File: src/rtl/pipe_hazard_ctrl_pkg.sv
// Shared pipeline definitions: hazard-controller states and default widths.
package pipe_hazard_ctrl_pkg;

  localparam int DEF_REG_AW  = 5;
  localparam int DEF_CNT_W   = 16;
  localparam int STALL_CNT_W = 4;

  typedef enum logic [1:0] {
    RUN     = 2'd0,
    LDSTALL = 2'd1,
    MEMWAIT = 2'd2
  } hzState_t;

endpackage

File: src/rtl/pipe_hazard_ctrl_sat_counter.sv
// Saturating up-counter: counts clocks with inc=1 and sticks at all-ones.
module sat_counter #(
  parameter int W = 16
) (
  input  logic         clk,
  input  logic         rst,
  input  logic         inc,
  output logic [W-1:0] q
);

  always_ff @(posedge clk or posedge rst) begin
    if (rst) begin
      q <= '0;
    end else if (inc && (q != {W{1'b1}})) begin
      q <= q + {{(W-1){1'b0}}, 1'b1};
    end
  end

endmodule

File: src/rtl/pipe_hazard_ctrl.sv
// Pipeline hazard controller: load-use bubbles, memory-wait freeze with
// stall save/restore, taken-branch flush, and a stall-cycle counter.
module pipe_hazard_ctrl
  import pipe_hazard_ctrl_pkg::*;
#(
  parameter int REG_AW     = DEF_REG_AW,
  parameter int LOAD_STALL = 1,
  parameter int CNT_W      = DEF_CNT_W
) (
  input  logic              clk,
  input  logic              rst,
  input  logic              ex_memread,
  input  logic [REG_AW-1:0] ex_rt,
  input  logic [REG_AW-1:0] id_rs,
  input  logic [REG_AW-1:0] id_rt,
  input  logic              id_use_rs,
  input  logic              id_use_rt,
  input  logic              mem_busy,
  input  logic              br_taken,
  output logic              pc_we,
  output logic              ifid_we,
  output logic              ifid_flush,
  output logic              idex_flush,
  output logic              pipe_freeze,
  output logic [CNT_W-1:0]  stall_cycles
);

  localparam logic [STALL_CNT_W-1:0] STALL_INIT  = STALL_CNT_W'(LOAD_STALL - 1);
  localparam bit                     MULTI_STALL = (LOAD_STALL > 1);

  hzState_t                 stateReg, stateNext, savedReg, savedNext, effState;
  logic [STALL_CNT_W-1:0]   cntReg, cntNext, savedCntReg, savedCntNext, effCnt;
  logic                     hz;

  assign hz = ex_memread && (ex_rt != '0) &&
              ((id_use_rs && (ex_rt == id_rs)) || (id_use_rt && (ex_rt == id_rt)));

  // Once memory is ready again, MEMWAIT acts as the interrupted state in that same cycle.
  assign effState = (stateReg == MEMWAIT) ? savedReg    : stateReg;
  assign effCnt   = (stateReg == MEMWAIT) ? savedCntReg : cntReg;

  always_ff @(posedge clk or posedge rst) begin
    if (rst) begin
      stateReg    <= RUN;
      cntReg      <= '0;
      savedReg    <= RUN;
      savedCntReg <= '0;
    end else begin
      stateReg    <= stateNext;
      cntReg      <= cntNext;
      savedReg    <= savedNext;
      savedCntReg <= savedCntNext;
    end
  end

  always_comb begin
    stateNext    = stateReg;
    cntNext      = cntReg;
    savedNext    = savedReg;
    savedCntNext = savedCntReg;
    pc_we        = 1'b1;
    ifid_we      = 1'b1;
    ifid_flush   = 1'b0;
    idex_flush   = 1'b0;
    pipe_freeze  = 1'b0;

    if (rst) begin
      pc_we      = 1'b0;
      ifid_we    = 1'b0;
      ifid_flush = 1'b1;
      idex_flush = 1'b1;
    end else if (mem_busy) begin
      pipe_freeze = 1'b1;
      pc_we       = 1'b0;
      ifid_we     = 1'b0;
      stateNext   = MEMWAIT;
      if (stateReg != MEMWAIT) begin
        savedNext    = stateReg;
        savedCntNext = cntReg;
      end
    end else if (br_taken) begin
      ifid_flush = 1'b1;
      idex_flush = 1'b1;
      stateNext  = RUN;
      cntNext    = '0;
    end else begin
      case (effState)
        LDSTALL: begin
          pc_we      = 1'b0;
          ifid_we    = 1'b0;
          idex_flush = 1'b1;
          if (effCnt <= STALL_CNT_W'(1)) begin
            stateNext = RUN;
            cntNext   = '0;
          end else begin
            stateNext = LDSTALL;
            cntNext   = effCnt - STALL_CNT_W'(1);
          end
        end
        default: begin
          stateNext = RUN;
          cntNext   = '0;
          if (hz) begin
            pc_we      = 1'b0;
            ifid_we    = 1'b0;
            idex_flush = 1'b1;
            if (MULTI_STALL) begin
              stateNext = LDSTALL;
              cntNext   = STALL_INIT;
            end
          end
        end
      endcase
    end
  end

  sat_counter #(.W(CNT_W)) stallCounter (
    .clk (clk),
    .rst (rst),
    .inc (~pc_we),
    .q   (stall_cycles)
  );

endmodule

File: config.mk
export PLATFORM = ihp-sg13g2
export DESIGN_NAME = pipe_hazard_ctrl
export DESIGN_NICKNAME = d
export VERILOG_FILES = /design/src/rtl/pipe_hazard_ctrl_pkg.sv /design/src/rtl/pipe_hazard_ctrl_sat_counter.sv /design/src/rtl/pipe_hazard_ctrl.sv
export SDC_FILE = /design/constraint.sdc
export NUM_CORES = 1
export LEC_CHECK = 0
export BUFFER_PORTS_ARGS = -buffer_cell sg13g2_buf_1
export CAP_MARGIN = 20
export CORE_ASPECT_RATIO = 1.25
export CORE_MARGIN = 22
export CORE_UTILIZATION = 57
export DETAILED_ROUTE_END_ITERATION = 7
export GPL_ROUTABILITY_DRIVEN = 1
export PLACE_DENSITY = 0.86
export SYNTH_ARGS = -nofsm -noshare
export SYNTH_HDL_FRONTEND = slang
export SYNTH_SLANG_ARGS = --single-unit
File: constraint.sdc
create_clock -name clk -period 3.35 [get_ports clk]
set_input_delay 0.67 -clock clk [delete_from_list [all_inputs] [get_ports clk]]
set_output_delay 0.67 -clock clk [all_outputs]
set_load 0.005 [all_outputs]
== Yosys cells after proc, flatten, opt, wreduce, memory -nomap -nowiden ==
Cells that the tools add are included.

* Logic and storage cells: 50
* Input port bits: 22
* RAM bits: 0
* Memories: 0
* Bits in read-only memories: 0
* Register bits: 28
* Latch bits: 0

* $mul: 0
* Eq/ne operators: 6
* Reductions and logical operators: 9
* Shift operators: 0
* Multiplexer cells: 24
* Bitwise gates (word level): 3
* Div/mod/pow operators: 0
* $add $sub $neg: 2
* Order comparisons: 1

{| class="wikitable"
|+ Operator list
! cell !! number
|-
| adder 16 x 1 -> 16 bit (second input constant) || 1
|-
| two-way mux 1 bit || 16
|-
| two-way mux 4 bit || 4
|-
| inequality test 16 bit (second input constant) || 1
|-
| == test 5 bit || 2
|-
| two-way mux 2 bit || 4
|-
| logical AND 1 bit || 5
|-
| nonzero test 5 bit || 1
|-
| less-or-equal comparator 4 x 1 -> 1 bit (second input constant) || 1
|-
| subtractor 4 x 1 -> 4 bit (second input constant) || 1
|-
| inverter 1 bit || 3
|-
| AND reduction 3 bit || 1
|-
| == test 2 x 1 -> 1 bit (second input constant) || 1
|-
| == test 2 bit (second input constant) || 1
|-
| inequality test 2 bit (second input constant) || 1
|-
| AND reduction 2 bit || 1
|-
| logical OR 1 bit || 1
|}

== Longest topological paths before layout ==
Gate-level depths: netlist of the first run.

* Depth in word-level cells: 11
* Gate-level depth with buffers: 8
* Depth with buffers taken out: 6

== Modules after synthesis ==
Synthesis of the first run repeated with hierarchy kept, for this count alone.

* Cell total of the unflattened synthesis: 162
* Area total of the unflattened synthesis: 2774.2 um^2

{| class="wikitable"
|+ By module, submodules not included
! module !! times used !! seq. area each (um^2) !! area an instance (um^2) !! cells an instance
|-
| pipe_hazard_ctrl || 1 || 587.9 || 1388.0 || 86
|-
| sat_counter || 1 || 783.8 || 1386.2 || 76
|}

== Worst setup path before layout of the first run ==
No wires, ideal clock.

* Path type: input to output
* From: input port rst
* To: output port pc_we
* Cell stages on the path: 8
* Slack: 0.882 ns
* Arrival time: 1.798 ns
* Required time: 2.680 ns
* Path through: inv_1 > nand2_1 > a21oi_1 > o21ai_1 > buf_2 > buf_2 > inv_1 > buf_1

* Cells in the longest elaborated chain, start to end: 1

{| class="wikitable"
|+ RTL lines
! what !! line !! RTL
|-
| start, declared || pipe_hazard_ctrl.sv:11 || <nowiki>input logic rst,</nowiki>
|-
| two-way mux 1 bit || -- ||
|-
| end, declared || pipe_hazard_ctrl.sv:20 || <nowiki>output logic pc_we,</nowiki>
|}

Every way passes these cells.

== Final worst setup path of the first run ==
* From: input port ex_rt[4]
* To: output port pc_we

* Cells in the longest elaborated chain, start to end: 9
* Elaborated cells on any way between the ends: 13

{| class="wikitable"
|+ RTL lines
! what !! line !! RTL
|-
| start, declared || pipe_hazard_ctrl.sv:13 || <nowiki>input logic [REG_AW-1:0] ex_rt,</nowiki>
|-
| == test 5 bit || pipe_hazard_ctrl.sv:36 || <nowiki>((id_use_rs && (ex_rt == id_rs)) || (id_use_rt && (ex_rt == id_rt)));</nowiki>
|-
| logical AND 1 bit || pipe_hazard_ctrl.sv:36 ||
|-
| logical OR 1 bit || pipe_hazard_ctrl.sv:36 ||
|-
| logical AND 1 bit (*) || pipe_hazard_ctrl.sv:35 || <nowiki>assign hz = ex_memread && (ex_rt != '0) &&</nowiki>
|-
| two-way mux 1 bit (*) || pipe_hazard_ctrl.sv:103 || <nowiki>if (hz) begin</nowiki>
|-
| two-way mux 1 bit (*) || pipe_hazard_ctrl.sv:87 || <nowiki>case (effState)</nowiki>
|-
| two-way mux 1 bit (*) || pipe_hazard_ctrl.sv:81 || <nowiki>end else if (br_taken) begin</nowiki>
|-
| two-way mux 1 bit (*) || pipe_hazard_ctrl.sv:72 || <nowiki>end else if (mem_busy) begin</nowiki>
|-
| two-way mux 1 bit (*) || pipe_hazard_ctrl.sv:67 || <nowiki>if (rst) begin</nowiki>
|}

Mark *: on every way between the ends. The rest lies on a longest branch, timed or not.

==> summary.txt, run 1 <==
Status
  • Status: finished clean

STA
  • Part of the cycle the worst path needs: between 60% and 70%
  • Slew Viols, Final: 0
  • Max Clk Rate: 0.4310 GHz
  • Unrepaired setup endpoints after global routing: false
  • Final setup fails: 0
  • Final Skew: 0.002465 ns
  • Worst rel slew slack: 85.21%
  • Final worst slack: 1.030 ns
  • Min cycle time layout: 2.320 ns
  • Max-fanout violation count: 0
  • Least-Margin Pin Slew: 0.3709 ns
  • Fin. Hold Viols: 0
  • Fin Setup TNS: 0 ns

Synthesis
  • Seq/Total Area, Yosys: 49.19%
  • Synthesized area per cell: approximately 17 sq um
  • Synthesized flop and latch total: 28
  • Yosys warns: 1
  • Cell area after synthesis: 2789 sq um
  • Netlist cell types: 27
  • Synthesized net count: 183
  • Cells after Synth: roughly 160

Cells and area
  • Fin nets: 233
  • FF/Latch Area: ~1400 sq um
  • Share of post-route cells with drive strength above 1: ~3.8%
  • Fin util: between 60% and 70%
  • Most frequent cells in the layout: buf_1, dfrbpq_1, xnor2_1, o21ai_1, nand4_1
  • Multi-input gate area: 1308 sq um
  • Layout area overhead: 13.40%
  • ANT cells: 0
  • FILL cells: 233
  • Leading cell type in the layout, fill and taps excluded: buf_1

Place
  • Gp weighted congestion: 0.5768
  • Pre-CTS setup slack: 1.020 ns
  • Port Buf Inserts: 42
  • Final HPWL DP: 4210 microns

Routing
  • Routed WL: 5100 microns
  • DR iter-0 viols: 70
  • # DRC: 0
  • Vias per Instance: 6.153
  • Drt first pass iters: 4
  • Via count: 1286
  • Final ANT Viol Nets: 0
  • Avg WL per Cell: 24.40 microns

Pwr
  • Worst vdd ir: 3.079 mV
  • Sw power: ~0.14 mW
  • Gate power share: 13.1%
  • Pwr Density: roughly 240 nW/um^2
  • Total power: 0.7464 mW
  • Leakage Power: 112.5 nW
  • Cell-internal power: 0.6099 mW
  • Seq pwr share: 70.9%
  • Sw Share: 18.27%
  • Clk pwr share: 16.1%

Clock network
  • Clock slew at reported path FFs: 0.05 ns
  • Post-CTS sizing: 0
  • Num CTS Buffers: 5
  • Htree depth: 2
  • CTS tree: built
  • Post-CTS Setup Bufs: 0
  • Clock Tree Buf Depth: 2
  • Root buffer cell: buf_4
  • Clock sink count: 28
  • Worst-Skew Late Latency: 0.19 ns
  • Hold_buf cts: 0

Min path
  • HP Start: stallCounter.q[5]
  • Hold Crit Class: reg2reg
  • Hold-critical path depth: 1
  • Worst Hold End: stallCounter.q[5]

Critical path
  • Worst R2R Setup Slack: 1.56 ns
  • Max FO, Critical Path: 6
  • Crit path from: ex_rt[4]
  • CP Class: in2out
  • Reg2reg start: stallCounter.q[0]
  • Worst reg2reg path endpoint: stallCounter.q[1]
  • Critical Path Start Type: input port
  • Crit path capture type: output port
  • CP Data Required Time: 2.68 ns
  • Arr. time, crit path: 1.65 ns
  • Worst Reg-to-Reg Cells: 7

Die
  • Starting Density: 59.12%
  • Row cnt: 20
  • N_taps: 0
  • Die H: 122.2 microns
  • IO Pins: 43
  • DIE AREA: 13020 sq um
  • Core ar.: 4717 sq um
  • Die width: 106.6 microns

GRT
  • Initial antenna violation count: 0
  • Number of global-route vias before repair: 1295
  • Overflow after GRT: 0
  • Global-route wire length before repair: 8136 microns
  • Largest net degree at the start of global routing: 9
  • Total track usage: 5.854%

Job
  • Max-cap violation count: 0
worst max-delay path, stage by stage:
cell	delay [ns]
buf_1	0.09
xor2_1	0.13
nor4_1	0.19
a22oi_1	0.13
o21ai_1	0.27
inv_1	0.09
buf_1	0.09
worst max path at each step:
stage	cells past startpoint	to	slack, ns
floorplan	8	pc_we	0.88
global placement	7	ifid_we	1.12
detailed placement	7	pc_we	1.02
CTS	7	pc_we	1.02
global route	7	pc_we	0.93
finish	7	pc_we	1.03
per-stage QoR:
| stage | instances | instance area, sq um | hold WS, ns |
|---|---|---|---|
| finish | 209 | 3163 | 0.2925 |
| global route | 209 | 3163 | 0.3131 |
| detailed placement | 204 | 3090 | 0.2809 |
| global placement | 204 | 3090 | 0.2703 |
| CTS | 209 | 3163 | 0.2974 |
| floorplan | 161 | 2789 | 0.2591 |
power groups by stage:
stage               Clock, mW  Sequential (mW)  Combinational [mW]
floorplan                   0            0.532              0.0552
global placement            0            0.533              0.0961
detailed placement          0            0.536              0.0990
CTS                     0.124            0.529               0.100
global route            0.133            0.534               0.109
finish                  0.120            0.529              0.0977
sequential cells by signal, summed over array words and instances, names as in the netlist:
signal,flops
cntReg,4
savedCntReg,4
savedReg,2
stallCounter.q,16
stateReg,2
final cells by class:
type,count,share of cell area [%]
multi-input combinational,117,41.37
sequential,28,43.37
inverter,10,1.721
clock buffer,5,2.295
timing repair buffer,49,11.24
per-layer routing:
layer,GRT usage (%),vias up,wire length [microns],part of all wire (%)
Metal1,-,679,-,-
Metal2,16.18,571,2806,55
Metal3,8.352,36,2134,42
Metal4,0,0,159,3.1
Metal5,0,-,0,0
cell families (layout without fill, tap and decap cells):
kind of cell,count (synthesis),in the layout,share of synthesized area [%]
DFF,28,28,49.19
and+or+nand+nor,58,58,19.91
xor gates and xnor gates,24,24,12.49
AOI/OAI and AO/OA,28,28,9.951
muxes,7,7,4.555
buffers and inverters,16,64,3.904
cell usage after synthesis (all sizes together):
| master | n | area, sq um |
|---|---|---|
| or2 | 3 | 27.22 |
| a21o | 5 | 63.50 |
| nand2 | 7 | 50.80 |
| and4 | 3 | 47.17 |
| buf | 6 | 54.43 |
| nand2b | 6 | 54.43 |
| nor3 | 2 | 18.14 |
| nor4 | 2 | 21.77 |
| dfrbpq | 28 | 1372 |
| xnor2 | 15 | 217.7 |
| inv | 10 | 54.43 |
| a22oi | 3 | 32.55 |
| nand3 | 5 | 45.36 |
| xor2 | 9 | 130.6 |
| mux2 | 7 | 127.0 |
| nand4 | 11 | 119.8 |
| nor2 | 8 | 58.06 |
| o21ai | 14 | 127.0 |
| a21oi | 6 | 54.43 |
| and2 | 7 | 63.50 |
| and3 | 2 | 25.40 |
| nor2b | 1 | 9.072 |
| or4 | 1 | 14.52 |
Power figures use the tool's default switching activity.
==> run 2: changes to the inputs <==
CORE_UTILIZATION = 48   (was 57)
PLACE_DENSITY = 0.77   (was 0.86)
clock period = 1.9 ns   (was 3.35 ns; I/O delays follow)
==> run 2 against run 1 <==
Against the previous run: critical endpoint is now ifid_we; global-route usage decreased by 0.75 points; wire length decreased by 3.6%; power increased by 76%; die area increased by 11%.
==> summary.txt, run 2 (synthesis gave the netlist of run 1 again) <==
Critical path
  • Max FO, Critical Path: 7
  • Crit path capture type: output port
  • Arr. time, crit path: roughly 1.2 ns
  • Critical Path Start Type: flip-flop
  • CP Data Required Time: 1.52 ns
  • CP Class: reg2out

Cells and area
  • Non-Filler Instances: 211
  • FF/Latch Area: 1372 sq um
  • Largest register FFs: 16
  • ANT cells: 0
  • Largest reg by FF count: stallCounter.q
  • Layout area overhead: 13.92%
  • Fin nets: approximately 240
  • Share of post-route cells with drive strength above 1: about 3.8%
  • Leading cell type in the layout, fill and taps excluded: buf_1
  • Biggest regs: stallCounter.q (16), cntReg (4), savedCntReg (4)
  • Most frequent cells in the layout: buf_1, dfrbpq_1, xnor2_1, o21ai_1, nand4_1
  • Multi-input gate area: 1308 sq um
  • FILL cells: 326

STA
  • Worst rel slew slack: 89.13%
  • Fin. Hold Viols: 0
  • Max-fanout violation count: 0
  • Part of the cycle the worst path needs: 83.72%
  • Final Skew: 0.004169 ns
  • Max Clk Rate: 0.6287 GHz
  • Unrepaired setup endpoints after global routing: false
  • Fin Setup TNS: 0 ns
  • Least-Margin Pin Slew: 0.2726 ns
  • Final worst slack: 0.3093 ns
  • Slew Viols, Final: 0
  • Min cycle time layout: 1.591 ns
  • Final setup fails: 0

Clock network
  • Htree depth: 2
  • Clock sink count: 28
  • Post-CTS Setup Bufs: 0
  • Post-CTS sizing: 0
  • Clock slew at reported path FFs: 0.05 ns
  • CTS tree: built
  • Worst-Skew Late Latency: 0.19 ns
  • Num CTS Buffers: 5
  • Clock Tree Buf Depth: 2
  • Root buffer cell: buf_4
  • Hold_buf cts: 0

Pwr
  • Pwr Density: between 400 and 500 nW/um^2
  • Leakage Power: 162.6 nW
  • Worst vdd ir: roughly 3.6 mV
  • Total power: between 1 and 1.5 mW

Place
  • Final HPWL DP: roughly 4100 microns
  • Gp weighted congestion: 0.5901
  • Pre-CTS setup slack: 0.1771 ns
  • Port Buf Inserts: 42
  • Placed cells: approximately 210

Routing
  • DR iter-0 viols: 37
  • Vias per Instance: roughly 5.9
  • Final ANT Viol Nets: 0
  • Drt first pass iters: 4
  • Avg WL per Cell: 23.29 microns
  • Routed WL: 4915 microns
  • Via count: 1253
  • # DRC: 0

Die
  • Die H: 129.2 microns
  • N_taps: 0
  • Row cnt: 22
  • Starting Density: between 40% and 50%
  • DIE AREA: 14500 sq um
  • Core ar.: 5628 sq um
  • Die width: 112.2 microns
  • IO Pins: 43

Status
  • Status: finished clean

GRT
  • Largest net degree at the start of global routing: 9
  • Total track usage: 5.099%
  • Initial antenna violation count: 0
  • Overflow after GRT: 0
  • Number of global-route vias before repair: 1290
  • Global-route wire length before repair: around 8000 microns

Job
  • Max-cap violation count: 0

Min path
  • Hold Crit Class: reg2reg
## run 2: per-stage QoR
stage / utilization, % / cell area, sq um / hold slack (ns)
after floorplan: - / 2789 / 0.2591
after global placement: 55.16 / 3104 / 0.2778
after detailed placement: 55.16 / 3104 / 0.2806
after CTS: 56.45 / 3177 / 0.2954
after global routing: 56.45 / 3177 / 0.3064
final: 56.45 / 3177 / 0.2908
## run 2: path summary, 6_finish.rpt
kind,from,to,slack [ns],depth (start not counted)
max in group asynchronous,rst,stallCounter.q[7],0.86,4
min in group asynchronous,rst,savedReg[0],0.56,2
worst min register to register,stallCounter.q[5],stallCounter.q[5],0.29,1
worst min-delay path,stallCounter.q[5],stallCounter.q[5],0.29,1
worst max register to register,stateReg[0],stallCounter.q[10],0.36,8
worst max-delay path,stateReg[0],ifid_we,0.31,6
## run 2: power by group
group	switching, mW	internal, mW	total [mW]
Clock	0.112	0.0972	0.210
Combinational	0.0809	0.0885	0.169
Sequential	0.0453	0.890	0.935
Total	0.238	1.08	1.31
## run 2: metal layers
layer	part of all wire (%)	wire [microns]	GRT usage, %	up-vias
Metal4	0.59	29	0	2
Metal3	47	2329	8.250	14
Metal5	0.45	22	0	-
Metal1	-	-	-	679
Metal2	52	2534	12.78	558
## run 2: cell type report
class	count	share of cell area [%]
multi-input cells	117	41.18
flip-flops and latches	28	43.18
inverters	10	1.713
repair buffers	51	11.65
clock buffers	5	2.284
## run 2: worst max-delay path, stage by stage, from the launching register on
cell and delay [ns]:
dfrbpq_1 0.23, nand2b_1 0.23, o21ai_1 0.22, a21oi_1 0.11
o21ai_1 0.08, inv_1 0.07, buf_1 0.08
==> run 3: changes to the inputs <==
CORE_UTILIZATION = 53   (was 48)
PLACE_DENSITY = 0.8   (was 0.77)
clock period = 1.6 ns   (was 1.9 ns; I/O delays follow)
==> run 3 against run 2 <==
Against the previous run: cell area rose by 0.80%; critical path type is now reg2reg; wire length rose by 7.5%; final cell count rose by 1.4%; core utilization rose by 5.8 points; sequential share of layout area fell by 0.34 points; die area fell by 6.0%; flip-flop and latch count did not move; count of clock-buffer cells in the layout did not move; register-to-register slack got worse by 0.28 ns.
==> summary.txt, run 3 (synthesis gave the netlist of run 1 again) <==
STA
  • Max Clk Rate: 0.6590 GHz
  • Min cycle time layout: approximately 1.5 ns
  • Final Skew: 0.006473 ns
  • Slew Viols, Final: 0
  • Part of the cycle the worst path needs: 94.83%
  • Fin. Hold Viols: 0
  • Worst rel slew slack: between 80% and 90%
  • Least-Margin Pin Slew: 0.2986 ns
  • Max-fanout violation count: 0
  • Unrepaired setup endpoints after global routing: false
  • Final setup fails: 0
  • Fin Setup TNS: 0 ns

Pwr
  • Seq pwr share: 70.5%
  • Cell-internal power: 1.279 mW
  • Pwr Density: 491.0 nW/um^2
  • Gate power share: 13.2%
  • Sw power: 0.2932 mW
  • Leakage Power: about 140 nW
  • Worst vdd ir: 2.395 mV
  • Sw Share: 18.65%
  • Clk pwr share: 16.3%

Critical path
  • CP Data Required Time: roughly 1.7 ns
  • Crit path capture type: flip-flop
  • Crit path from: stallCounter.q[0]
  • Worst R2R Setup Slack: just over 0.08 ns
  • Critical Path Start Type: flip-flop
  • Arr. time, crit path: 1.58 ns
  • Reg2reg start: stallCounter.q[0]
  • Worst Reg-to-Reg Cells: 7
  • Worst reg2reg path endpoint: stallCounter.q[6]
  • Max FO, Critical Path: 7
  • CP Class: reg2reg
  • CP Capture Point: stallCounter.q[6]

GRT
  • Initial antenna violation count: 0
  • Largest net degree at the start of global routing: 9
  • Global-route wire length before repair: ~8300 microns
  • Total track usage: between 5 and 6%
  • Overflow after GRT: 0
  • Number of global-route vias before repair: approximately 1300

Clock network
  • Worst-Skew Late Latency: 0.20 ns
  • Root buffer cell: buf_4
  • Hold_buf cts: 0
  • Num CTS Buffers: 5
  • Clock slew at reported path FFs: 0.05 ns
  • Post-CTS sizing: 0
  • Htree depth: 2
  • Clock Tree Buf Depth: 2
  • Clock sink count: 28
  • CTS tree: built

Die
  • DIE AREA: roughly 14000 sq um
  • Die width: 108.9 microns
  • N_taps: 0
  • Die H: 125.1 microns
  • Row cnt: 21
  • IO Pins: 43
  • Core ar.: 5144 sq um
  • Starting Density: 54.22%

Cells and area
  • Fin util: 62.26%
  • Share of post-route cells with drive strength above 1: between 4 and 5%
  • Biggest regs: stallCounter.q (16), cntReg (4), savedCntReg (4)
  • Largest register FFs: 16
  • Leading cell type in the layout, fill and taps excluded: buf_1
  • Non-Filler Instances: 214
  • Most frequent cells in the layout: buf_1, dfrbpq_1, xnor2_1, o21ai_1, nand4_1
  • Largest reg by FF count: stallCounter.q
  • FILL cells: ~270
  • ANT cells: 0
  • Layout area overhead: 14.83%
  • Fin nets: 238

Routing
  • Vias per Instance: 5.991
  • Routed WL: 5284 microns
  • Via count: 1282
  • Final ANT Viol Nets: 0
  • # DRC: 0
  • Drt first pass iters: 4
  • DR iter-0 viols: between 50 and 60
  • Avg WL per Cell: roughly 25 microns

Place
  • Final HPWL DP: between 4000 and 5000 microns
  • Port Buf Inserts: 42
  • Placed cells: 208
  • Gp weighted congestion: 0.5343

Status
  • Status: finished clean

Min path
  • Hold Crit Class: reg2reg

Job
  • Max-cap violation count: 0
-- run 3: how the worst min path moves through the flow --
stage	from	end	slack, ns	cells after the start
after floorplan	savedReg[1]	savedReg[1]	0.26	2
after global placement	savedReg[1]	savedReg[1]	0.27	2
after detailed placement	stallCounter.q[12]	stallCounter.q[12]	0.28	1
after CTS	stallCounter.q[12]	stallCounter.q[12]	0.30	1
after global routing	stallCounter.q[10]	stallCounter.q[10]	0.32	1
final	savedReg[1]	savedReg[1]	0.29	2
-- run 3: repair_timing --
| action | 4_1_cts | 5_1_grt |
|---|---|---|
| endpoints found under the setup margin | 0 | 2 |
| endpoints found under the hold margin | 0 | 0 |
| setup buffers | 0 | 1 |
-- run 3: power groups by stage --
stage / clock [mW] / sequential [mW] / combinational (mW)
2_1_floorplan: 0 / 1.11 / 0.116
4_1_cts: 0.261 / 1.11 / 0.209
5_1_grt: 0.291 / 1.12 / 0.229
3_3_place_gp: 0 / 1.12 / 0.201
3_5_place_dp: 0 / 1.13 / 0.209
6_report: 0.256 / 1.11 / 0.208
-- run 3: final cells by class --
type	count	area (sq um)	share of cell area, %
multi-input cells	117	1308	40.85
flip-flops and latches	28	1372	42.83
repair buffers	54	393.7	12.29
clock buffers	5	72.58	2.266
inverters	10	56.25	1.756
-- run 3: per-stage QoR --
step	instance area [sq um]	hold slack, ns	power (mW)	worst slack (ns)
final	3202	0.2926	1.572	0.08264
after global routing	3202	0.3160	1.639	0.005697
after CTS	3195	0.2965	1.582	0.09393
after detailed placement	3123	0.2839	1.335	-0.04735
after global placement	3123	0.2710	1.320	0.06877
after floorplan	2791	0.2591	1.230	0.09960
-- run 3: worst max-delay path, cell delays in order, from the launching register on --
cell	delay, ns
dfrbpq_1	0.24
and4_2	0.23
and3_2	0.19
and4_2	0.23
nand4_1	0.15
buf_1	0.16
nand4_1	0.09
xnor2_1	0.09
-- run 3: per-layer routing --
layer	routed length [microns]	part of all wire [%]	GRT usage, %
Metal5	0	0	0
Metal4	24	0.45	0
Metal3	1917	36	7.057
Metal2	3341	63	16.36
